==> src/rtl/btb_pkg.sv <==
// Shared types for the fetch redirect controller: PC geometry, FSM states and
// the in-flight prediction record.
package btb_pkg;

    localparam int unsigned XLEN    = 32;
    localparam int unsigned PC_STEP = 4;

    typedef enum logic [1:0] {
        RUN,
        FLUSH,
        REFILL
    } state_e;

    typedef struct packed {
        logic [XLEN-1:0] pc;
        logic            hit;
        logic [XLEN-1:0] pred_next;
    } entry_t;

    function automatic logic [XLEN-1:0] seq_next(input logic [XLEN-1:0] pc);
        return pc + XLEN'(PC_STEP);
    endfunction

endpackage

==> src/rtl/fetch_redirect_ctrl_if.sv <==
// Fetch/execute/BTB signal bundle seen by the redirect controller.
// The controller is the slave; the environment (fetch + execute) is the master.
interface fetch_redirect_ctrl_if #(parameter int unsigned CNT_W = 32);
    import btb_pkg::*;

    logic             fetch_valid;
    logic [XLEN-1:0]  fetch_pc;
    logic             fetch_btb_hit;
    logic [XLEN-1:0]  fetch_pred_pc;
    logic             resolve_valid;
    logic             resolve_is_branch;
    logic             resolve_taken;
    logic [XLEN-1:0]  resolve_target;
    logic             stall;
    logic             flush;
    logic             redirect_valid;
    logic [XLEN-1:0]  redirect_pc;
    logic             btb_wr_en;
    logic [XLEN-1:0]  btb_wr_pc;
    logic [XLEN-1:0]  btb_wr_target;
    logic [CNT_W-1:0] cnt_branches;
    logic [CNT_W-1:0] cnt_hits;
    logic [CNT_W-1:0] cnt_correct;
    logic [CNT_W-1:0] cnt_mispredict;
    logic             err_underflow;

    modport master (
        output fetch_valid, fetch_pc, fetch_btb_hit, fetch_pred_pc,
               resolve_valid, resolve_is_branch, resolve_taken, resolve_target,
        input  stall, flush, redirect_valid, redirect_pc,
               btb_wr_en, btb_wr_pc, btb_wr_target,
               cnt_branches, cnt_hits, cnt_correct, cnt_mispredict, err_underflow
    );

    modport slave (
        input  fetch_valid, fetch_pc, fetch_btb_hit, fetch_pred_pc,
               resolve_valid, resolve_is_branch, resolve_taken, resolve_target,
        output stall, flush, redirect_valid, redirect_pc,
               btb_wr_en, btb_wr_pc, btb_wr_target,
               cnt_branches, cnt_hits, cnt_correct, cnt_mispredict, err_underflow
    );

endinterface

==> src/rtl/pred_queue.sv <==
// In-flight prediction FIFO: one entry per fetched instruction, popped in order
// as execute resolves them. Clear wins over push/pop.
module pred_queue
    import btb_pkg::*;
#(
    parameter int unsigned DEPTH = 4
) (
    input  logic   clk,
    input  logic   reset,
    input  logic   push_i,
    input  logic   pop_i,
    input  logic   clear_i,
    input  entry_t push_data_i,
    output logic   full_o,
    output logic   empty_o,
    output entry_t head_o
);

    localparam int unsigned AW = $clog2(DEPTH);
    localparam int unsigned CW = AW + 1;

    entry_t         mem_q [DEPTH];
    logic [AW-1:0]  wr_ptr_q;
    logic [AW-1:0]  rd_ptr_q;
    logic [CW-1:0]  count_q;

    always_ff @(posedge clk) begin
        if (reset || clear_i) begin
            wr_ptr_q <= '0;
            rd_ptr_q <= '0;
            count_q  <= '0;
        end else begin
            if (push_i) wr_ptr_q <= wr_ptr_q + AW'(1);
            if (pop_i)  rd_ptr_q <= rd_ptr_q + AW'(1);
            count_q <= count_q + CW'(push_i) - CW'(pop_i);
        end
    end

    // Storage needs no reset; occupancy is tracked by the pointers.
    always_ff @(posedge clk) begin
        if (push_i && !clear_i) mem_q[wr_ptr_q] <= push_data_i;
    end

    assign full_o  = (count_q == CW'(DEPTH));
    assign empty_o = (count_q == '0);
    assign head_o  = mem_q[rd_ptr_q];

endmodule

==> src/rtl/fetch_redirect_ctrl.sv <==
// Checks each resolved instruction against its BTB prediction, drives the
// flush/redirect sequence, BTB training writes and prediction statistics.
module fetch_redirect_ctrl
    import btb_pkg::*;
#(
    parameter int unsigned DEPTH        = 4,
    parameter int unsigned FLUSH_CYCLES = 2,
    parameter int unsigned CNT_W        = 32
) (
    input logic                  clk,
    input logic                  reset,
    fetch_redirect_ctrl_if.slave bus
);

    localparam int unsigned FC_W = $clog2(FLUSH_CYCLES + 1);

    state_e           state_q, state_d;
    logic [FC_W-1:0]  fcnt_q, fcnt_d;
    logic             q_full, q_empty;
    entry_t           head, push_entry;
    logic             running, stall_c, do_push, resolve_ok, underflow;
    logic             mispredict, btb_upd;
    logic [XLEN-1:0]  actual_next;
    logic [3:0]       cnt_inc;

    logic             flush_q, redirect_valid_q, btb_wr_en_q, err_q;
    logic [XLEN-1:0]  redirect_pc_q, btb_wr_pc_q, btb_wr_target_q;
    logic [CNT_W-1:0] cnt_q [4];

    pred_queue #(.DEPTH(DEPTH)) u_queue (
        .clk         (clk),
        .reset       (reset),
        .push_i      (do_push),
        .pop_i       (resolve_ok),
        .clear_i     (mispredict),
        .push_data_i (push_entry),
        .full_o      (q_full),
        .empty_o     (q_empty),
        .head_o      (head)
    );

    // Resolve compare; a mispredict also discards any fetch in the same cycle.
    always_comb begin
        running     = (state_q == RUN);
        stall_c     = q_full || !running;
        resolve_ok  = running && bus.resolve_valid && !q_empty;
        underflow   = running && bus.resolve_valid && q_empty;
        actual_next = (bus.resolve_is_branch && bus.resolve_taken) ? bus.resolve_target
                                                                   : seq_next(head.pc);
        mispredict  = resolve_ok && (actual_next != head.pred_next);
        btb_upd     = resolve_ok && bus.resolve_is_branch && bus.resolve_taken
                      && (!head.hit || (head.pred_next != bus.resolve_target));
        do_push     = bus.fetch_valid && !stall_c && !mispredict;
        push_entry  = '{pc:        bus.fetch_pc,
                        hit:       bus.fetch_btb_hit,
                        pred_next: bus.fetch_btb_hit ? bus.fetch_pred_pc : seq_next(bus.fetch_pc)};
        cnt_inc[0]  = resolve_ok && bus.resolve_is_branch;
        cnt_inc[1]  = resolve_ok && bus.resolve_is_branch && head.hit;
        cnt_inc[2]  = resolve_ok && bus.resolve_is_branch && !mispredict;
        cnt_inc[3]  = mispredict;
    end

    always_ff @(posedge clk) begin
        if (reset) begin
            state_q <= RUN;
            fcnt_q  <= '0;
        end else begin
            state_q <= state_d;
            fcnt_q  <= fcnt_d;
        end
    end

    // fcnt counts flush cycles starting at 1 on the first cycle in FLUSH.
    always_comb begin
        state_d = state_q;
        fcnt_d  = fcnt_q;
        case (state_q)
            RUN: begin
                if (mispredict) begin
                    state_d = FLUSH;
                    fcnt_d  = FC_W'(1);
                end
            end
            FLUSH: begin
                if (fcnt_q == FC_W'(FLUSH_CYCLES)) state_d = REFILL;
                else                               fcnt_d  = fcnt_q + FC_W'(1);
            end
            REFILL:  state_d = RUN;
            default: state_d = RUN;
        endcase
    end

    always_ff @(posedge clk) begin
        if (reset) begin
            flush_q          <= 1'b0;
            redirect_valid_q <= 1'b0;
            redirect_pc_q    <= '0;
            btb_wr_en_q      <= 1'b0;
            btb_wr_pc_q      <= '0;
            btb_wr_target_q  <= '0;
            err_q            <= 1'b0;
            for (int i = 0; i < 4; i++) cnt_q[i] <= '0;
        end else begin
            flush_q          <= (state_d == FLUSH);
            redirect_valid_q <= mispredict;
            btb_wr_en_q      <= btb_upd;
            err_q            <= err_q || underflow;
            if (mispredict) redirect_pc_q <= actual_next;
            if (btb_upd) begin
                btb_wr_pc_q     <= head.pc;
                btb_wr_target_q <= bus.resolve_target;
            end
            for (int i = 0; i < 4; i++) begin
                if (cnt_inc[i] && (cnt_q[i] != '1)) cnt_q[i] <= cnt_q[i] + CNT_W'(1);
            end
        end
    end

    assign bus.stall          = stall_c;
    assign bus.flush          = flush_q;
    assign bus.redirect_valid = redirect_valid_q;
    assign bus.redirect_pc    = redirect_pc_q;
    assign bus.btb_wr_en      = btb_wr_en_q;
    assign bus.btb_wr_pc      = btb_wr_pc_q;
    assign bus.btb_wr_target  = btb_wr_target_q;
    assign bus.cnt_branches   = cnt_q[0];
    assign bus.cnt_hits       = cnt_q[1];
    assign bus.cnt_correct    = cnt_q[2];
    assign bus.cnt_mispredict = cnt_q[3];
    assign bus.err_underflow  = err_q;

endmodule

==> src/flat_wrapper.sv <==
// flat-port wrapper written by rule: the top's interface ports become plain ports
module fetch_redirect_ctrl_flat import btb_pkg::*;
#(
    parameter int unsigned DEPTH        = 4,
    parameter int unsigned FLUSH_CYCLES = 2,
    parameter int unsigned CNT_W        = 32
)
  (clk, reset, bus_fetch_valid, bus_fetch_pc, bus_fetch_btb_hit, bus_fetch_pred_pc, bus_resolve_valid, bus_resolve_is_branch, bus_resolve_taken, bus_resolve_target, bus_stall, bus_flush, bus_redirect_valid, bus_redirect_pc, bus_btb_wr_en, bus_btb_wr_pc, bus_btb_wr_target, bus_cnt_branches, bus_cnt_hits, bus_cnt_correct, bus_cnt_mispredict, bus_err_underflow);
  fetch_redirect_ctrl_if #(.CNT_W(CNT_W)) bus_i ();
  input logic clk;
  input logic reset;
  input wire logic [$bits(bus_i.fetch_valid)-1:0] bus_fetch_valid;
  input wire logic [$bits(bus_i.fetch_pc)-1:0] bus_fetch_pc;
  input wire logic [$bits(bus_i.fetch_btb_hit)-1:0] bus_fetch_btb_hit;
  input wire logic [$bits(bus_i.fetch_pred_pc)-1:0] bus_fetch_pred_pc;
  input wire logic [$bits(bus_i.resolve_valid)-1:0] bus_resolve_valid;
  input wire logic [$bits(bus_i.resolve_is_branch)-1:0] bus_resolve_is_branch;
  input wire logic [$bits(bus_i.resolve_taken)-1:0] bus_resolve_taken;
  input wire logic [$bits(bus_i.resolve_target)-1:0] bus_resolve_target;
  output wire logic [$bits(bus_i.stall)-1:0] bus_stall;
  output wire logic [$bits(bus_i.flush)-1:0] bus_flush;
  output wire logic [$bits(bus_i.redirect_valid)-1:0] bus_redirect_valid;
  output wire logic [$bits(bus_i.redirect_pc)-1:0] bus_redirect_pc;
  output wire logic [$bits(bus_i.btb_wr_en)-1:0] bus_btb_wr_en;
  output wire logic [$bits(bus_i.btb_wr_pc)-1:0] bus_btb_wr_pc;
  output wire logic [$bits(bus_i.btb_wr_target)-1:0] bus_btb_wr_target;
  output wire logic [$bits(bus_i.cnt_branches)-1:0] bus_cnt_branches;
  output wire logic [$bits(bus_i.cnt_hits)-1:0] bus_cnt_hits;
  output wire logic [$bits(bus_i.cnt_correct)-1:0] bus_cnt_correct;
  output wire logic [$bits(bus_i.cnt_mispredict)-1:0] bus_cnt_mispredict;
  output wire logic [$bits(bus_i.err_underflow)-1:0] bus_err_underflow;
  assign bus_i.fetch_valid = bus_fetch_valid;
  assign bus_i.fetch_pc = bus_fetch_pc;
  assign bus_i.fetch_btb_hit = bus_fetch_btb_hit;
  assign bus_i.fetch_pred_pc = bus_fetch_pred_pc;
  assign bus_i.resolve_valid = bus_resolve_valid;
  assign bus_i.resolve_is_branch = bus_resolve_is_branch;
  assign bus_i.resolve_taken = bus_resolve_taken;
  assign bus_i.resolve_target = bus_resolve_target;
  assign bus_stall = bus_i.stall;
  assign bus_flush = bus_i.flush;
  assign bus_redirect_valid = bus_i.redirect_valid;
  assign bus_redirect_pc = bus_i.redirect_pc;
  assign bus_btb_wr_en = bus_i.btb_wr_en;
  assign bus_btb_wr_pc = bus_i.btb_wr_pc;
  assign bus_btb_wr_target = bus_i.btb_wr_target;
  assign bus_cnt_branches = bus_i.cnt_branches;
  assign bus_cnt_hits = bus_i.cnt_hits;
  assign bus_cnt_correct = bus_i.cnt_correct;
  assign bus_cnt_mispredict = bus_i.cnt_mispredict;
  assign bus_err_underflow = bus_i.err_underflow;
  fetch_redirect_ctrl #(.DEPTH(DEPTH), .FLUSH_CYCLES(FLUSH_CYCLES), .CNT_W(CNT_W)) u_core (.clk(clk), .reset(reset), .bus(bus_i));
endmodule
==> config.mk <==
export PLATFORM = ihp-sg13g2
export DESIGN_NAME = fetch_redirect_ctrl_flat
export DESIGN_NICKNAME = d
export VERILOG_FILES = /design/src/rtl/btb_pkg.sv /design/src/rtl/fetch_redirect_ctrl_if.sv /design/src/rtl/pred_queue.sv /design/src/rtl/fetch_redirect_ctrl.sv /design/src/flat_wrapper.sv
export SDC_FILE = /design/constraint.sdc
export NUM_CORES = 1
export LEC_CHECK = 0
export BUFFER_PORTS_ARGS = -buffer_cell sg13g2_buf_1
export CORE_MARGIN = 22
export CORE_UTILIZATION = 58
export CTS_BUF_LIST = sg13g2_buf_2
export DETAILED_ROUTE_END_ITERATION = 7
export PLACE_DENSITY = 0.81
export RECOVER_POWER = 50
export SYNTH_ARGS = -nofsm -noshare
export SYNTH_HDL_FRONTEND = slang
export SYNTH_HIERARCHICAL = 1
export SYNTH_SLANG_ARGS = --single-unit
export TNS_END_PERCENT = 100
==> constraint.sdc <==
create_clock -name clk -period 4.18 [get_ports clk]
set_input_delay 0.627 -clock clk [delete_from_list [all_inputs] [get_ports clk]]
set_output_delay 0.627 -clock clk [all_outputs]
set_load 0.005 [all_outputs]
==> impl_metrics.py, run 1 <==
metrics = {
    "global_route": {
        "use_metal3": 0.1912,
        "grt_pass1_vias": 21560,
        "grt-ovfl-total": 0,
        "metal4_usage": 0.009373,
        "grtUsageTotal": 0.1199,
        "grt_pass1_wl_mm": 157.7,
        "busiest_layer": "Metal2",
        "grt_max_degree": 17,
        "use_metal2": 0.2897,
        "antenna_found_initial": 1,
    },
    "critical_path": {
        "critPathMostFrequentCell": "buf_8",
        "crit_path_start_kind": "flop",
        "crit_family": "simple AND/OR/NAND/NOR gates",
        "crit_type": "flop to flop",
        "path_max_fanout": 8,
        "crit_chain": "buf_8 > buf_2 > buf_8 > buf_4 > buf_2 > mux4_1 > xnor2_1 > nand3_1 > nor3_2 > o21ai_1 > nor4_1 > nand4_1 > nor4_2 > a21o_2 > buf_8 > inv_16 > nor3_1 > nand2b_2 > nor3_2 > buf_8 > buf_2 > buf_1 > mux2_1",
        "crit_buf_inv": 10,
        "cp_slowest_stage_delay_ns": 0.27,
        "crit_path_top_delay_cell": "dfrbpq_1",
        "arrival_ns": 4.47,
        "cp-end-kind": "flop",
        "required_ns": 4.75,
    },
    "timing": {
        "fin_hold_ws_ns": 0.1640,
        "setup_slack_ns": 0.2808,
        "tightest_slew_ns": 0.5936,
        "finalSetupViolCount": 0,
        "max_freq_mhz": 256.5,
        "fin_crit_ns": 3.899,
        "fin_skew_ns": 0.04507,
        "drv_fanout": 1,
        "drv_slew": 0,
        "setup_tns_ns": 0,
        "min_period_over_period": 0.9328,
        "hold_violations": 0,
        "relSlewSlack": 0.7633,
    },
    "die": {
        "die_w_um": 336.4,
        "die_area_um2": 113200,
        "start_util": 0.5829,
        "core_area_um2": 85080,
        "io_pins": 332,
        "taps": 0,
        "rows": 77,
        "fp.dieH_um": 336.4,
    },
    "cts": {
        "clkLatencyLatePin_ns": 0.71,
        "htree_levels": 5,
        "cts_tree": "done",
        "cts_buffers": 164,
        "path_clk_slew_ns": 0.06,
        "clockBufferDepth": 4,
        "clockRootBuffer": "buf_2",
        "clock-sinks": 500,
    },
    "drt": {
        "wl_per_cell_um": 29.69,
        "route.detailed.drc": 0,
        "via_per_inst": 5.976,
        "drt_first_pass_iters": 5,
        "final_antenna_net_count": 0,
        "vias": 21530,
        "drt_wl_total_mm": 106.9,
        "drtIter0Drc": 1498,
    },
    "layout": {
        "multi_input_area_um2": 21290,
        "fin_area_um2": 56330,
        "final_util": 0.6621,
        "layout-area-overhead-vs-synth_pct": 13.58,
        "drive_gt1_frac": 0.08717,
        "regArea_um2": 24490,
        "nets": 3646,
        "antenna_cells": 0,
        "fillers": 4015,
    },
    "logic_synthesis": {
        "synth_mux_area_frac": 0.1520,
        "ys_types": 42,
        "synth_comb_area_leader": "simple AND/OR/NAND/NOR gates",
        "synth_common_cells": "dfrbpq_1 (500), mux2_1 (279), nand2_1 (233)",
        "synth.avg_cell_area_um2": 19.31,
        "synth.most_common_cell": "dfrbpq_1",
        "ys_seq_elements": 500,
        "synth-warning-count": 5,
        "ys.flop_type": "dfrbpq_1",
        "synthSimpleGateAreaFrac": 0.1632,
        "synth-xor-area-share": 0.04712,
        "seq_area_frac_synth": 0.4939,
        "syn-cell-area_um2": 49600,
        "synth.top_cell.area_share": 0.4939,
        "synthCells": 2568,
        "synth_area_leaders": "dfrbpq_1 (49%), mux2_1 (10%), mux4_1 (5.0%), nand2_1 (3.4%), xnor2_1 (2.9%)",
        "synth_compound_area_frac": 0.06690,
        "synth_top_cell_by_area": "dfrbpq_1",
    },
    "power": {
        "ir_worst_vdd_uv": 6002,
        "p_int_uw": 11500,
        "powerDensity_nw_per_um2": 278.5,
        "switching_share": 0.2671,
        "total_leakage_power_uw": 2.085,
        "seq_power_share": 0.566,
        "switching_power_uw": 4191,
        "comb_power_share": 0.299,
        "p_clk_frac": 0.135,
    },
    "run": {
        "cap_violations": 0,
    },
    "place": {
        "hpwl_mm": 86.35,
        "pre_cts_ws_ns": -0.03891,
        "place.gp.congestion": 0.5698,
        "placed_area_um2": 54250,
        "portBuffers": 331,
    },
    "min_path": {
        "hp-class": "input port to flop",
    },
    "run_status": {
        "failed_checks": "fanout limit",
        "outcome": "finished, violations left",
    },
}
-- layout by cell type (no fill, tap or decap), types with 85 or more instances in the layout --
cell	netlist	routed
o21ai_1	149	149
tiehi	2	500
dfrbpq_1	500	500
nand2_1	233	233
nand2b_1	85	85
buf_2	40	200
a21oi_1	127	127
mux2_1	279	279
buf_1	136	525
inv_1	88	130
nor2_1	152	152
xnor2_1	99	99
-- timing repair --
item                                    in CTS  in global routing
resized for setup                            1                  3
endpoints found under the setup margin      47                184
setup buffers                                0                 17
hold buffers                                 0                  1
hold endpoints to repair                     0                  1
pin swaps                                    0                  6
-- per-layer routing --
layer,up-vias,wire length [um],share of wire
Metal1,10770,-,-
Metal2,9871,52850,0.49
Metal3,870,47390,0.44
Metal4,14,6598,0.062
Metal5,-,94,0.00088
-- cell families (layout without fill, tap and decap cells) --
family	count (synthesis)	after routing
simple gates	874	874
flops	500	500
compound gates	336	336
xor+xnor	161	161
buf+inv	351	887
mux	344	344
other cells	2	500
-- through the flow --
stage,power (uW),std cells
after floorplan,12590,3066
after global placement,13360,3359
after detailed placement,13540,3359
after CTS,15570,3584
after global routing,16310,3602
final,15690,3602
-- area by class of cell --
class / count / share of cell area
clock inverters: 48 / 0.004896
multi-input cells: 1715 / 0.3780
clock buffers: 177 / 0.02851
repair buffers: 573 / 0.08023
inverters: 89 / 0.009115
flip-flops and latches: 500 / 0.4348
tie cells: 500 / 0.06442
-- path summary, 6_finish.rpt --
check / to / from / slack (ns) / cells after the start
setup / recovery: u_core/u_queue/mem_q[3][1]$_DFFE_PP_ / flop / 0.28 / 23
hold reg to reg: u_core/state_q[1]$_SDFF_PP0_ / u_core/fcnt_q[1]$_SDFFE_PP0P_ / 0.29 / 2
setup reg to reg: u_core/u_queue/mem_q[3][1]$_DFFE_PP_ / flop / 0.28 / 23
hold / removal: u_core/bus.btb_wr_target[1]$_SDFFE_PP0P_ / bus_resolve_target[1] / 0.16 / 3
-- power by group through the flow --
stage	registers (uW)	logic (uW)	clock network [uW]
after floorplan	8730	3860	0
after global placement	8920	4440	0
after detailed placement	8980	4560	0
after CTS	8870	4580	2110
after global routing	8950	5020	2340
final	8880	4700	2110
-- flip-flops by register name, indices dropped and copies added, names as in the netlist, named ones only --
| signal | cells |
|---|---|
| u_core/bus.btb_wr_pc | 32 |
| u_core/u_queue/wr_ptr_q | 2 |
| u_core/bus.redirect_pc | 32 |
| u_core/bus.err_underflow | 1 |
| u_core/state_q | 1 |
| u_core/bus.btb_wr_en | 1 |
| u_core/u_queue/rd_ptr_q | 2 |
| u_core/bus.redirect_valid | 1 |
| u_core/bus.flush | 1 |
| u_core/u_queue/count_q | 3 |
| u_core/u_queue/mem_q | 260 |
| u_core/cnt_q | 128 |
| u_core/bus.btb_wr_target | 32 |
| u_core/fcnt_q | 2 |
-- tightest hold or removal path, cell delays in order --
cell and delay [ns]:
buf_1 0.08, nand2_1 0.04, a21oi_1 0.06
No activity file was read; power rests on OpenSTA's default activity.
==> run 2, diff against run 1 <==
Settings changed: SETUP_SLACK_MARGIN from default to 0.5.
==> impl_metrics.py, run 2 (synthesis results as in run 1) <==
metrics = {
    "power": {
        "switching_share": 0.2679,
        "powerDensity_nw_per_um2": 279.4,
        "ir_worst_vdd_uv": 8260,
        "switching_power_uw": 4261,
        "p_int_uw": 11640,
        "comb_power_share": 0.308,
        "seq_power_share": 0.558,
        "p_clk_frac": 0.134,
        "total_leakage_power_uw": 2.061,
    },
    "timing": {
        "setup_slack_ns": 0.4630,
        "fin_crit_ns": 3.717,
        "min_period_over_period": 0.8892,
        "rsz0062_at_grt": "true",
        "setup_tns_ns": 0,
        "max_freq_mhz": 269.0,
        "tightest_slew_ns": 0.6342,
        "relSlewSlack": 0.7471,
        "fin_skew_ns": 0.05568,
        "hold_violations": 0,
        "drv_slew": 0,
        "finalSetupViolCount": 0,
        "drv_fanout": 1,
        "fin_hold_ws_ns": 0.1595,
    },
    "layout": {
        "layout_commonest_cell": "buf_1",
        "regMostFlops": "u_core/u_queue/mem_q",
        "drive_gt1_frac": 0.09353,
        "largest_reg_flops": 260,
        "fillers": 3987,
        "final_cell_mix": "buf_1 (542), tiehi (500), dfrbpq_1 (499)",
        "multi_input_area_um2": 21290,
        "layout-area-overhead-vs-synth_pct": 14.74,
        "stdcell_count": 3646,
        "antenna_cells": 0,
        "regArea_um2": 24500,
        "nets": 3690,
        "reg.largest.list": "u_core/u_queue/mem_q: 260 flops, u_core/cnt_q: 128 flops",
    },
    "cts": {
        "clockRootBuffer": "buf_2",
        "cts_buffers": 164,
        "cts_tree": "done",
        "clkLatencyLatePin_ns": 0.72,
        "clock-sinks": 500,
        "htree_levels": 5,
        "path_clk_slew_ns": 0.06,
        "clockBufferDepth": 4,
    },
    "drt": {
        "via_per_inst": 6.006,
        "dr_wl_metal3_mm": 47.82,
        "final_antenna_net_count": 0,
        "drtIter0Drc": 1531,
        "wl_metal4_mm": 6.814,
        "drt-metal2-wl_mm": 53.51,
        "drt_wl_total_mm": 108.3,
        "drt_first_pass_iters": 5,
        "wl_per_cell_um": 29.71,
        "vias": 21900,
        "route.detailed.drc": 0,
    },
    "die": {
        "die_w_um": 336.4,
        "rows": 77,
        "fp.dieH_um": 336.4,
        "die_area_um2": 113200,
        "taps": 0,
        "io_pins": 332,
        "start_util": 0.5829,
        "core_area_um2": 85080,
    },
    "global_route": {
        "grtUsageTotal": 0.1206,
        "grt_pass1_wl_mm": 158.6,
        "grt_max_degree": 17,
        "grt-ovfl-total": 0,
        "grt_pass1_vias": 21710,
        "antenna_found_initial": 1,
    },
    "min_path": {
        "worstHoldPathCells": 3,
        "hp-start": "bus_resolve_target[1]",
        "hp-class": "input port to flop",
        "hold_end": "u_core/bus.btb_wr_target[1]$_SDFFE_PP0P_",
    },
    "critical_path": {
        "path_max_fanout": 8,
        "required_ns": 4.76,
        "crit_path_start_kind": "flop",
        "crit_type": "flop to flop",
        "r2r_setup_slack_ns": 0.46,
        "r2r_end": "u_core/u_queue/mem_q[3][6]$_DFFE_PP_",
        "rr_worst_depth": 21,
        "arrival_ns": 4.29,
        "cp-end-kind": "flop",
    },
    "run": {
        "cap_violations": 0,
    },
    "place": {
        "portBuffers": 331,
        "pre_cts_ws_ns": -0.03891,
        "place.gp.congestion": 0.5698,
        "hpwl_mm": 86.35,
        "dp.cells": 3359,
    },
    "run_status": {
        "failed_checks": "fanout limit",
        "outcome": "finished, violations left",
    },
}
## run 2: cell count changes in the layout (fill, tap and decap cells not counted), moves of 3 or more
cell   delta
buf_8     +9
buf_1    +17
buf_2     +3
buf_4    +15
## run 2: cell type report
class / count / area share
clock buffer: 177 / 0.02822
clock inverter: 48 / 0.004846
inverter: 89 / 0.009023
multi-input combinational: 1715 / 0.3741
sequential: 500 / 0.4304
tie: 500 / 0.06377
timing repair buffer: 617 / 0.08962
## run 2: critical path, cell delays in order (launching register included)
cell      delay, ns
dfrbpq_1       0.27
buf_1          0.16
mux4_1         0.19
nand4_1        0.30
nor4_1         0.35
buf_1          0.22
nand3_1        0.15
a221oi_1       0.19
and4_1         0.19
a21oi_1        0.10
nor4_2         0.20
a21o_2         0.17
buf_8          0.09
inv_16         0.03
buf_4          0.08
nand2b_2       0.10
buf_4          0.10
nor3_2         0.14
buf_8          0.13
buf_4          0.13
buf_4          0.14
mux2_1         0.17
## run 2: worst max path at each step
stage | slack, ns | cells after the start | end
floorplan | 0.82 | 25 | u_core/u_queue/mem_q[0][10]$_DFFE_PP_
finish | 0.46 | 21 | u_core/u_queue/mem_q[3][6]$_DFFE_PP_
global route | 0.23 | 22 | u_core/u_queue/mem_q[3][5]$_DFFE_PP_
CTS | 0.50 | 23 | u_core/u_queue/mem_q[0][43]$_DFFE_PP_
detailed placement | -0.04 | 19 | u_core/u_queue/mem_q[1][2]$_DFFE_PP_
global placement | 0.04 | 19 | u_core/u_queue/mem_q[1][5]$_DFFE_PP_
## run 2: power groups by stage
stage	sequential, uW	clock [uW]	combinational, uW
floorplan	8730	0	3860
global placement	8920	0	4440
finish	8880	2130	4900
CTS	8870	2110	4680
detailed placement	8980	0	4560
global route	8960	2340	5220
## run 2: routing by layer
| metal | vias up | GRT usage | part of all wire |
|---|---|---|---|
| Metal1 | 10870 | - | - |
| Metal2 | 10040 | 0.2904 | 0.49 |
| Metal3 | 959 | 0.1926 | 0.44 |
| Metal4 | 35 | 0.01020 | 0.063 |
| Metal5 | - | 0 | 0.0017 |
## run 2: per-stage QoR
step	area, um^2	utilization	total power (uW)
after floorplan	53210	-	12590
after global placement	54250	0.6377	13360
after detailed placement	54250	0.6377	13540
after CTS	56470	0.6637	15660
after global routing	56910	0.6689	16520
final	56910	0.6689	15900
## run 2: what timing repair did
item	4_1_cts	5_1_grt
setup endpoints to repair	295	288
hold buffers	0	1
gates cloned	0	0
pin swaps	14	23
endpoints found under the hold margin	0	1
setup buffers	28	33
gates resized for setup	29	35
